--- config.mk ---
export PLATFORM = asap7
export DESIGN_NAME = dm_arbiter
export DESIGN_NICKNAME = d
export VERILOG_FILES = /design/src/rtl/dm_arbiter.sv
export SDC_FILE = /design/constraint.sdc
export NUM_CORES = 1
export LEC_CHECK = 0
export BUFFER_PORTS_ARGS = -buffer_cell BUFx4_ASAP7_75t_R
export CAP_MARGIN = 30
export CORE_AREA = 1 1 7.8 8
export CORNER = TC
export CTS_CLUSTER_SIZE = 20
export DETAILED_ROUTE_END_ITERATION = 10
export DIE_AREA = 0 0 8.8 9
export GPL_ROUTABILITY_DRIVEN = 0
export PLACE_DENSITY = 0.86
export SLEW_MARGIN = 20
export SYNTH_ARGS = -nofsm -noshare
export SYNTH_HDL_FRONTEND = slang
export SYNTH_SLANG_ARGS = --single-unit
--- constraint.sdc ---
# times in ps, capacitances in fF
create_clock -name clk -period 295 [get_ports clk]
set_input_delay 0 -clock clk [delete_from_list [all_inputs] [get_ports clk]]
set_output_delay 0 -clock clk [all_outputs]
set_load 2 [all_outputs]
--- src/rtl/dm_arbiter.sv ---
// dm_arbiter: shares one AWxDW data memory between two requesters.
//   Port 0 (core load/store) has fixed priority. Port 1 (loader/debug/DMA)
//   is protected from starvation by a wait counter that lets it override
//   port 0 after MAX_WAIT consecutive denied cycles. Either port can lock
//   the memory for back-to-back read-modify-write sequences.
//
// Ports:
//   clk, reset              clock; synchronous active-high reset
//   reqN/weN/lockN          per-port request, write enable, keep-ownership
//   addrN/wdatN             per-port address and write data
//   gntN                    access performed this cycle (combinational)
//   rdatN/rvldN             registered read data, one-cycle valid pulse
//   mem_wr_en/mem_addr/
//   mem_dat_in/mem_dat_out  memory interface (combinational read)
//   busy                    registered; high while a port owns the lock
module dm_arbiter #(
    parameter int AW       = 8,
    parameter int DW       = 8,
    parameter int MAX_WAIT = 4
) (
    input  logic          clk,
    input  logic          reset,
    input  logic          req0,
    input  logic          we0,
    input  logic          lock0,
    input  logic [AW-1:0] addr0,
    input  logic [DW-1:0] wdat0,
    output logic          gnt0,
    output logic [DW-1:0] rdat0,
    output logic          rvld0,
    input  logic          req1,
    input  logic          we1,
    input  logic          lock1,
    input  logic [AW-1:0] addr1,
    input  logic [DW-1:0] wdat1,
    output logic          gnt1,
    output logic [DW-1:0] rdat1,
    output logic          rvld1,
    output logic          mem_wr_en,
    output logic [AW-1:0] mem_addr,
    output logic [DW-1:0] mem_dat_in,
    input  logic [DW-1:0] mem_dat_out,
    output logic          busy
);

    typedef enum logic [1:0] {
        IDLE = 2'd0,
        OWN0 = 2'd1,
        OWN1 = 2'd2
    } state_t;

    localparam logic [3:0] MAX_WAIT_C = 4'(MAX_WAIT);

    state_t     state_reg;
    logic [3:0] wait_cnt_reg;
    logic       busy_reg;
    logic       gnt0_next;
    logic       gnt1_next;

    // Grant decision. Reset masks every grant so no memory write can slip
    // through while the arbiter is being reinitialised.
    always_comb begin
        gnt0_next = 1'b0;
        gnt1_next = 1'b0;
        if (!reset) begin
            case (state_reg)
                IDLE: begin
                    if (req1 && (wait_cnt_reg == MAX_WAIT_C))
                        gnt1_next = 1'b1;
                    else if (req0)
                        gnt0_next = 1'b1;
                    else if (req1)
                        gnt1_next = 1'b1;
                end
                OWN0:    gnt0_next = req0;
                OWN1:    gnt1_next = req1;
                default: ;
            endcase
        end
    end

    assign gnt0 = gnt0_next;
    assign gnt1 = gnt1_next;
    assign busy = busy_reg;

    // Port 0 values are routed whenever port 1 is not granted; the address
    // and data are don't-care when nobody is granted because wr_en is low.
    assign mem_addr   = gnt1_next ? addr1 : addr0;
    assign mem_dat_in = gnt1_next ? wdat1 : wdat0;
    assign mem_wr_en  = (gnt0_next & we0) | (gnt1_next & we1);

    // Ownership FSM plus starvation counter. busy tracks the state that is
    // being entered so it is high exactly while the state is OWN0/OWN1.
    always_ff @(posedge clk) begin
        if (reset) begin
            state_reg    <= IDLE;
            busy_reg     <= 1'b0;
            wait_cnt_reg <= '0;
        end else begin
            case (state_reg)
                IDLE: begin
                    if (gnt0_next && lock0) begin
                        state_reg <= OWN0;
                        busy_reg  <= 1'b1;
                    end else if (gnt1_next && lock1) begin
                        state_reg <= OWN1;
                        busy_reg  <= 1'b1;
                    end
                end
                // The lock is released on lock=0 whether or not the owner
                // is requesting; a final unlocked access is still granted.
                OWN0: begin
                    if (!lock0) begin
                        state_reg <= IDLE;
                        busy_reg  <= 1'b0;
                    end
                end
                OWN1: begin
                    if (!lock1) begin
                        state_reg <= IDLE;
                        busy_reg  <= 1'b0;
                    end
                end
                default: begin
                    state_reg <= IDLE;
                    busy_reg  <= 1'b0;
                end
            endcase

            // Counts denied port 1 cycles in any state, but the override
            // is only honoured from IDLE so it never breaks a lock.
            if (!req1 || gnt1_next)
                wait_cnt_reg <= '0;
            else if (wait_cnt_reg < MAX_WAIT_C)
                wait_cnt_reg <= wait_cnt_reg + 4'd1;
        end
    end

    // Per-port read capture: data comes from the combinational memory read
    // in the grant cycle and is presented in the following cycle.
    logic [1:0]    gnt_vec;
    logic [1:0]    we_vec;
    logic [1:0]    rvld_vec;
    logic [DW-1:0] rdat_vec [2];

    assign gnt_vec = {gnt1_next, gnt0_next};
    assign we_vec  = {we1, we0};

    genvar gi;
    generate
        for (gi = 0; gi < 2; gi++) begin : g_rd
            logic          rvld_reg;
            logic [DW-1:0] rdat_reg;

            always_ff @(posedge clk) begin
                if (reset) begin
                    rvld_reg <= 1'b0;
                    rdat_reg <= '0;
                end else begin
                    rvld_reg <= gnt_vec[gi] & ~we_vec[gi];
                    if (gnt_vec[gi] && !we_vec[gi])
                        rdat_reg <= mem_dat_out;
                end
            end

            assign rvld_vec[gi] = rvld_reg;
            assign rdat_vec[gi] = rdat_reg;
        end
    endgenerate

    assign rvld0 = rvld_vec[0];
    assign rvld1 = rvld_vec[1];
    assign rdat0 = rdat_vec[0];
    assign rdat1 = rdat_vec[1];

endmodule

==> metrics.cfg, run 1 <==
[routing]
initialDrtViolationCount=14
ant_nets=0
dr_wl_m4_um=61
m3_length_um=281
via_per_inst=5.937
wl_per_cell_um=1.641
route.vias.total=2066
detail_route.wirelength_um=571
wl_m2_um=178
drt_pre_antenna_iters=3
drc=0

[critical_path]
critical_path.max_stage_delay_ps=71
path_buf_inv=2
end_kind=output pin
critPathArrivalTime_ps=288
cp_max_fo=17
cp-start-kind=flop
critPathSlowestCell=DFFHQNx1
r2r_cells=6
path_delay_family=flip-flops
path_class=reg2out
critical_path.cell_chain=AND2x2 -> AO31x2 -> BUFx3 -> AND3x1 -> AO21x1 -> BUFx4
worst-path-stages=6
required_ps=295

[cells_and_area]
multi_input_area_um2=10.76
final_common_cell=BUFx4
regArea_um2=7.305
fin_cells=348
design_area_um2=34.38
syn_to_final_growth_pct=67.12
fill_cells=198
finalNetCount=347
final_cell_mix=BUFx4, BUFx2, INVx1
num_antenna_cells=0
drive_gt1_frac=0.5638

[placed_design]
placement.io_buffers=85
hpwl_um=400
dp_cells=297
dpl_cell_area_um2=29.98

[sta]
period_share=0.9777
timing.fmax_ghz=3.467
skew_ps=5.191
tightest_slew_ps=90.32
slew_viol_final=0
maxSlewHeadroom=0.7177
min_period_ps=288.4
finalHoldViolations=0
setup_violations=0

[yosys]
syn_area_um2=20.57
avgSynthCellArea_um2=0.1217
syn-instance-count=169
ys_ff_latch=25
syn_nets=217
yosys_warnings=1
synth_cell_types=26
ys_seq_area_frac=0.3544

[worst_hold_path]
hold_path.class=in2reg
whs_path_depth=4

[pwr]
power_leakage_nw=34.80
ir_worst_vdd_v=0.003852
power-per-cell-area_mw_per_mm2=7873
power_mw=0.2707

[status]
outcome=completed

[die]
die_width_um=8.800
start_util=0.4515
ios=86
core_um2=45.56
die_area_um2=79.20
row_count=25
chipHeight_um=9

[clock_tree]
cts_buffers=3
htree_levels=1
cts_tree=built
clkLatencyLatePin_ps=52
cts_root_buffer=BUFx2
cts.path.max_buffers=2
cts.sinks=25
clkSlewWorstSetupHoldPaths_ps=46

[global_routing]
grt_pass1_wl_um=883
grt_max_degree=18
grt_pass1_vias=2035
grt_use_total=0.08669
grt.overflow.total=0

[run]
drv_cap=0

-- layer usage --
| layer | GRT usage | part of all wire | vias up |
|---|---|---|---|
| M1 | - | - | 838 |
| M2 | 0.1593 | 0.31 | 1020 |
| M3 | 0.1866 | 0.49 | 152 |
| M4 | 0.04167 | 0.11 | 56 |
| M5 | 0.03375 | 0.088 | 0 |
| M6 | 0 | 0 | 0 |
| M7 | 0 | 0 | - |
-- cells in the mapped netlist --
master    count  area (um^2)
NOR2x1        8       0.6998
DFFHQNx1     25        7.290
AND4x1        2       0.2041
BUFx6f        3       0.4374
NAND2x1       4       0.3499
OAI21x1       1       0.1166
BUFx2         6       0.4374
AOI221x1      8        1.633
AO32x1        1       0.1166
OA211x2      13        1.516
OR3x1         1      0.08748
BUFx4f        1       0.1166
AND2x2        7       0.6124
OA31x2        1       0.2187
AO21x1       26        2.274
BUFx3         1      0.08748
AO31x2        1       0.2333
OR5x1         1       0.1166
OA21x2        1       0.1021
XNOR2x2       1       0.1604
AND3x1       23        2.012
INVx3         1      0.07290
INVx2         1      0.05832
INVx1        30        1.312
NAND3x1       1       0.1604
NAND2x2       1       0.1458
-- logic make-up after synthesis --
group | after synthesis | share of synthesized area
AOI/OAI and AO/OA | 52 | 0.3019
buffers and inverters | 43 | 0.1226
DFF | 25 | 0.3544
and+or+nand+nor | 48 | 0.2133
xor gates and xnor gates | 1 | 0.007796
-- power by group --
part | switching [mW] | internal (mW) | leakage, nW
sequential | 0.00234 | 0.106 | 5.60
combinational | 0.0335 | 0.0524 | 28.3
clock | 0.0329 | 0.0441 | 0.921
-- final timing paths --
check             slack, ps             from       endpoint
setup / recovery          7  wait_cnt_reg[3]  mem_dat_in[3]
hold / removal            4              we1       rdat1[3]
setup reg to reg         18  wait_cnt_reg[3]       rdat1[6]
hold reg to reg          78         rdat1[5]       rdat1[5]
-- area by class of cell --
cell class,count,area share
repair buffers,136,0.3707
multi-input cells,101,0.3130
flip-flops and latches,25,0.2125
inverters,32,0.04241
well taps,50,0.04241
clock buffers,4,0.01908
-- metrics by stage --
stage               utilization  setup TNS [ps]  setup WS [ps]  hold WS (ps)
finish                   0.7546               0          6.579         3.998
global route             0.7546         -0.4640        -0.4114         4.095
CTS                      0.7366               0          1.329        0.7518
global placement         0.6579               0          51.30         31.70
floorplan                     -               0          63.36         12.48
detailed placement       0.6579               0          48.74         32.42
-- tightest hold or removal path, delay by kind of cell --
family	cells	cell delay, ps
AO/OA/AOI/OAI	1	14
buffers and inverters	2	49
AND/OR/NAND/NOR	1	14
-- what timing repair did --
action / 4_1_cts / 5_1_grt
pin swaps: 0 / 0
hold buffers: 35 / 0
endpoints found under the setup margin: 15 / 13
endpoints found under the hold margin: 21 / 0
setup buffers: 4 / 8
resized for setup: 2 / 3
Note: power is estimated with default switching activity, not from simulation.
==> inputs of run 2 (changes only) <==
--- a/config.mk
+++ b/config.mk
@@ -16,2 +16,3 @@
 export PLACE_DENSITY = 0.86
+export REMOVE_ABC_BUFFERS = 1
 export SLEW_MARGIN = 20
--- a/constraint.sdc
+++ b/constraint.sdc
@@ -4,2 +4,2 @@
 set_output_delay 0 -clock clk [all_outputs]
-set_load 2 [all_outputs]
+set_load 1 [all_outputs]
==> run 2 against run 1 <==
Compared with the run above: sequential share of layout area grew 0.93 points; core utilization decreased by 3.2 points; worst hold slack worse by 2.0 ps; clock skew increased by 0.13 ps; register-to-register slack improved by 14 ps; total power fell by 15%; count of clock-buffer cells in the layout unchanged; critical path depth stayed put; global-route usage down 0.37 points; critical path type unchanged.
==> metrics.cfg, run 2 (synthesis gave the netlist of run 1 again) <==
[critical_path]
cp_common_cell=BUFx3
cp-start-kind=flop
cp_max_fo=12  ; -5
path_class=reg2out
end_kind=output pin
required_ps=295  ; about the same
critical_path.cell_chain=BUFx3 -> INVx1 -> OR5x1 -> BUFx3 -> AO32x1 -> BUFx4
critPathArrivalTime_ps=285  ; -4 ps
path_delay_family=buffers and inverters
path_buf_inv=4  ; +2
critPathSlowestCell=DFFHQNx1
critical_path.max_stage_delay_ps=61  ; -10 ps

[clock_tree]
cts_root_buffer=BUFx2
clkLatencyLatePin_ps=50  ; -3 ps
cts.path.max_buffers=2  ; unchanged
cts_tree=built
htree_levels=1  ; unchanged
clkSlewWorstSetupHoldPaths_ps=41  ; -5 ps
cts_buffers=3  ; unchanged
cts.sinks=25  ; unchanged

[placed_design]
dpl_cell_area_um2=29.89  ; -0.29%
post-place-ws_ps=39.39  ; -9.343 ps
placement.io_buffers=85  ; unchanged
dp_cells=296  ; -0.34%
hpwl_um=394.7  ; -1.3%

[global_routing]
grt_max_degree=18  ; unchanged
grt_pass1_wl_um=856  ; -3.1%
grt.overflow.total=0  ; unchanged
grt_pass1_vias=1960  ; -3.7%
grt_use_total=0.08298  ; -0.003709

[sta]
setup_tns_ps=0  ; unchanged
min_period_ps=284.9  ; -3.509 ps
slew_viol_final=0  ; unchanged
finalHoldViolations=0  ; unchanged
maxSlewHeadroom=0.7239  ; +0.006109
finalWorstSetupSlack_ps=10.09  ; +3.509 ps
timing.fmax_ghz=3.510  ; +1.2%
rsz0062_at_grt=false
skew_ps=5.321  ; +0.1306 ps
whs_ps=2.008  ; -1.991 ps
setup_violations=0  ; unchanged
tightest_slew_ps=88.37  ; -1.955 ps
period_share=0.9658  ; -0.01189

[pwr]
power_mw=0.2292  ; -15%
ir_worst_vdd_v=0.001828  ; -53%
seq_power_share=0.470  ; +0.072
p_switching_mw=0.05979  ; -13%
pwr-share-comb=0.344  ; +0.027
intPower_mw=0.1694  ; -16%
power_leakage_nw=32.00  ; -8.0%
switching_share=0.2609  ; +0.007149
power-per-cell-area_mw_per_mm2=6959  ; -12%
clockPowerShare=0.186  ; -0.098

[die]
die_area_um2=79.20  ; unchanged
row_count=25  ; unchanged
ios=86  ; unchanged
start_util=0.4515  ; unchanged
core_um2=45.56  ; unchanged
chipHeight_um=9  ; unchanged
die_width_um=8.800  ; unchanged

[cells_and_area]
syn_to_final_growth_pct=60.10
drive_gt1_frac=0.5420  ; -0.02180
fin_cells=336  ; -3.4%
final_util=0.7229  ; -0.03168
final_cell_mix=BUFx4, BUFx2, INVx1
multi_input_area_um2=10.85  ; +0.81%
regArea_um2=7.305  ; unchanged
design_area_um2=32.94  ; -4.2%
num_antenna_cells=0  ; unchanged
final_common_cell=BUFx4
fill_cells=230  ; +16%
finalNetCount=335  ; -3.5%

[status]
outcome=completed

[routing]
drc=0  ; unchanged
route.vias.total=1999  ; -3.2%
detail_route.wirelength_um=523  ; -8.4%
wl_per_cell_um=1.557  ; -5.1%
drt_pre_antenna_iters=3  ; unchanged
via_per_inst=5.949  ; +0.21%
ant_nets=0  ; unchanged
initialDrtViolationCount=31  ; +17

[run]
drv_cap=0  ; unchanged

[worst_hold_path]
hold_path.class=in2reg

run 2: cell types whose count changed in the layout (fill, tap and decap cells not counted), sizes merged:
| cell | change |
|---|---|
| BUF | -13 |
| NAND2 | +1 |
run 2: timing repair:
action,CTS,global route
resized for setup,1,0
setup endpoints to repair,1,1
setup buffers,4,3
endpoints found under the hold margin,21,1
cloned,1,0
pin swaps,1,0
hold buffers,27,1
run 2: power by group through the flow:
stage               combinational, mW  sequential [mW]  clock, mW
floorplan                      0.0308            0.112          0
global placement               0.0703            0.113          0
detailed placement             0.0707            0.113          0
CTS                            0.0780            0.108     0.0437
global route                   0.0822            0.108     0.0458
finish                         0.0787            0.108     0.0426
run 2: path summary, 6_finish.rpt:
kind,start,endpoint,slack [ps],depth (start not counted)
setup / recovery,wait_cnt_reg[3],mem_wr_en,10,6
hold / removal,mem_dat_out[2],rdat0[2],2,3
setup reg to reg,state_reg[0],rdat1[7],32,5
hold reg to reg,rdat1[6],rdat1[6],61,1
run 2: area by class of cell:
class	count	share of cell area
repair buffers	123	0.3519
flip-flops and latches	25	0.2218
multi-input cells	102	0.3293
clock buffers	4	0.008853
inverters	32	0.04382
well taps	50	0.04427
run 2: worst min-delay path, stage by stage:
cell and delay, ps:
BUFx2 15, BUFx4 25, OA211x2 31
run 2: layer usage:
layer  wire length [um]  GRT usage  part of all wire
M4                   66    0.04583              0.13
M7                    0          0                 0
M5                   39    0.02925             0.075
M6                    0          0                 0
M3                  244     0.1668              0.47
M2                  173     0.1631              0.33
==> inputs of run 3 (changes only) <==
- CELL_PAD_IN_SITES_DETAIL_PLACEMENT: unset -> 1
- CELL_PAD_IN_SITES_GLOBAL_PLACEMENT: unset -> 2
- CORE_AREA: 1 1 7.8 8 -> 1 1 10 10.2
- DIE_AREA: 0 0 8.8 9 -> 0 0 11 11.2
- HOLD_SLACK_MARGIN: unset -> 12.0
- RECOVER_POWER: unset -> 25
==> run 3 against run 2 <==
Compared with the run above: critical path depth down 1; fmax is 1.4% higher; cell count is 8.0% higher; die area is 56% higher; worst setup slack better by 3.9 ps; design area grew 4.9%; core utilization is 29 points lower; global-route usage fell by 2.4 points; count of clock-buffer cells in the layout is the same; worst hold slack gained 14 ps; clock power rose by 81%; sequential share of layout area down 1.1 points; critical path type unchanged; critical endpoint is now mem_addr[2].
==> metrics.cfg, run 3 (synthesis gave the netlist of run 1 again) <==
[critical_path]
r2r_cells=6  ; +1
r2r_end=rdat1[7]
end_kind=output pin
cp_max_fo=18  ; +6
path_class=reg2out
required_ps=295  ; about the same
cp-start-kind=flop
r2r_slack_ps=34  ; +2 ps
r2r_start=wait_cnt_reg[3]
critPathArrivalTime_ps=281  ; -4 ps

[pwr]
power_leakage_nw=33.57  ; +4.9%
power_mw=0.2661  ; +16%
power-per-cell-area_mw_per_mm2=7705  ; +11%
ir_worst_vdd_v=0.002816  ; +54%

[placed_design]
placement.io_buffers=85  ; unchanged
dpl_cell_area_um2=30.44  ; +1.9%
post-place-ws_ps=37.96  ; -1.437 ps
hpwl_um=454.5  ; +15%

[routing]
drt_pre_antenna_iters=2  ; -1
wl_per_cell_um=1.667  ; +7.1%
detail_route.wirelength_um=605  ; +16%
initialDrtViolationCount=31  ; unchanged
m3_length_um=291  ; +19%
drc=0  ; unchanged
wl_m2_um=216  ; +25%
dr_wl_m4_um=46  ; -30%
via_per_inst=5.639  ; -5.2%
route.vias.total=2047  ; +2.4%
ant_nets=0  ; unchanged

[die]
die_width_um=11  ; +25%
die_area_um2=123.2  ; +56%
row_count=33  ; +32%
ios=86  ; unchanged
chipHeight_um=11.20  ; +24%
start_util=0.2576  ; -0.1939
core_um2=79.87  ; +75%

[clock_tree]
clkLatencyLatePin_ps=51  ; +2 ps
cts_buffers=3  ; unchanged
cts_root_buffer=BUFx2
cts_tree=built
htree_levels=1  ; unchanged
ctsResizeCount=0  ; -1
cts.path.max_buffers=2  ; unchanged
clkSlewWorstSetupHoldPaths_ps=48  ; +7 ps
cts.sinks=25  ; unchanged

[worst_hold_path]
hold_path_end=rdat0[7]
hold_path.class=in2reg
whs_path_depth=4  ; +1
min-delay-start=mem_dat_out[7]

[sta]
finalHoldViolations=0  ; unchanged
skew_ps=3.408  ; -1.913 ps
setup_violations=0  ; unchanged
rsz0062_at_grt=false
slew_viol_final=0  ; unchanged
setup_tns_ps=0  ; unchanged
period_share=0.9525  ; -0.01334
timing.fmax_ghz=3.559  ; +1.4%
finalWorstSetupSlack_ps=14.02  ; +3.936 ps
min_period_ps=281.0  ; -3.936 ps
whs_ps=15.73  ; +13.72 ps
maxSlewHeadroom=0.7178  ; -0.006056
tightest_slew_ps=90.31  ; +1.938 ps

[global_routing]
grt_use_total=0.05918  ; -0.02380
grt_max_degree=19  ; +1
grt_pass1_wl_um=951  ; +11%
grt_pass1_vias=2126  ; +8.5%
grt.overflow.total=0  ; unchanged

[cells_and_area]
finalNetCount=346  ; +3.3%
design_area_um2=34.54  ; +4.9%
final_cell_mix=BUFx4, BUFx2, INVx1
drive_gt1_frac=0.5556  ; +0.01360
final_common_cell=BUFx4
num_antenna_cells=0  ; unchanged
syn_to_final_growth_pct=67.90
fill_cells=547  ; +140%

[status]
outcome=completed

[run]
drv_cap=0  ; unchanged

run 3: cell count changes in the layout (fill, tap and decap cells not counted):
cell and delta:
BUFx2 +11, BUFx24 +1, BUFx3 -1, DFFHQNx1 +1, DFFHQNx2 -1
run 3: layout make-up:
cell class | instances | area [um^2] | area share
Clock buffer | 4 | 0.6561 | 0.01900
Inverter | 32 | 1.443 | 0.04179
Multi-Input combinational cell | 102 | 10.85 | 0.3141
Sequential cell | 25 | 7.290 | 0.2111
Tap cell | 66 | 1.925 | 0.05572
Timing Repair Buffer | 134 | 12.38 | 0.3584
run 3: worst max path at each step:
stage / end / slack, ps / cells after the start / start
global placement: mem_wr_en / 40 / 6 / wait_cnt_reg[3]
CTS: mem_dat_in[6] / 10 / 6 / wait_cnt_reg[2]
detailed placement: mem_wr_en / 38 / 6 / wait_cnt_reg[3]
finish: mem_addr[2] / 14 / 5 / state_reg[0]
floorplan: rdat0[0] / 30 / 4 / state_reg[0]
global route: mem_dat_in[6] / 1 / 5 / state_reg[0]
run 3: metrics by stage:
step,std cells,util
6_report,363,0.4325
5_1_grt,363,0.4325
3_5_place_dp,313,0.3812
4_1_cts,362,0.4314
2_1_floorplan,158,-
3_3_place_gp,313,0.3812
run 3: critical path, stage by stage (launching register included):
cell      delay (ps)
DFFHQNx1          68
AND3x1            45
BUFx3             41
AND3x1            31
AO21x1            16
BUFx4             24
run 3: metal layers:
| metal | share of wire | track usage |
|---|---|---|
| M6 | 0 | 0 |
| M5 | 0.084 | 0.02507 |
| M4 | 0.076 | 0.02565 |
| M3 | 0.48 | 0.1232 |
| M2 | 0.36 | 0.1143 |
| M7 | 0 | 0 |
run 3: power by group:
| part | leakage, nW | total [mW] | internal (mW) | switching [mW] |
|---|---|---|---|---|
| clock network | 0.921 | 0.0772 | 0.0441 | 0.0331 |
| registers | 5.55 | 0.108 | 0.105 | 0.00225 |
| logic | 27.1 | 0.0812 | 0.0515 | 0.0297 |
run 3: what timing repair did:
action                                  4_1_cts  5_1_grt
cloned                                        1        0
hold buffers                                 40        0
pin swaps                                     1        0
endpoints found under the setup margin       14        4
hold endpoints to repair                     23        0
setup buffers                                 4        1
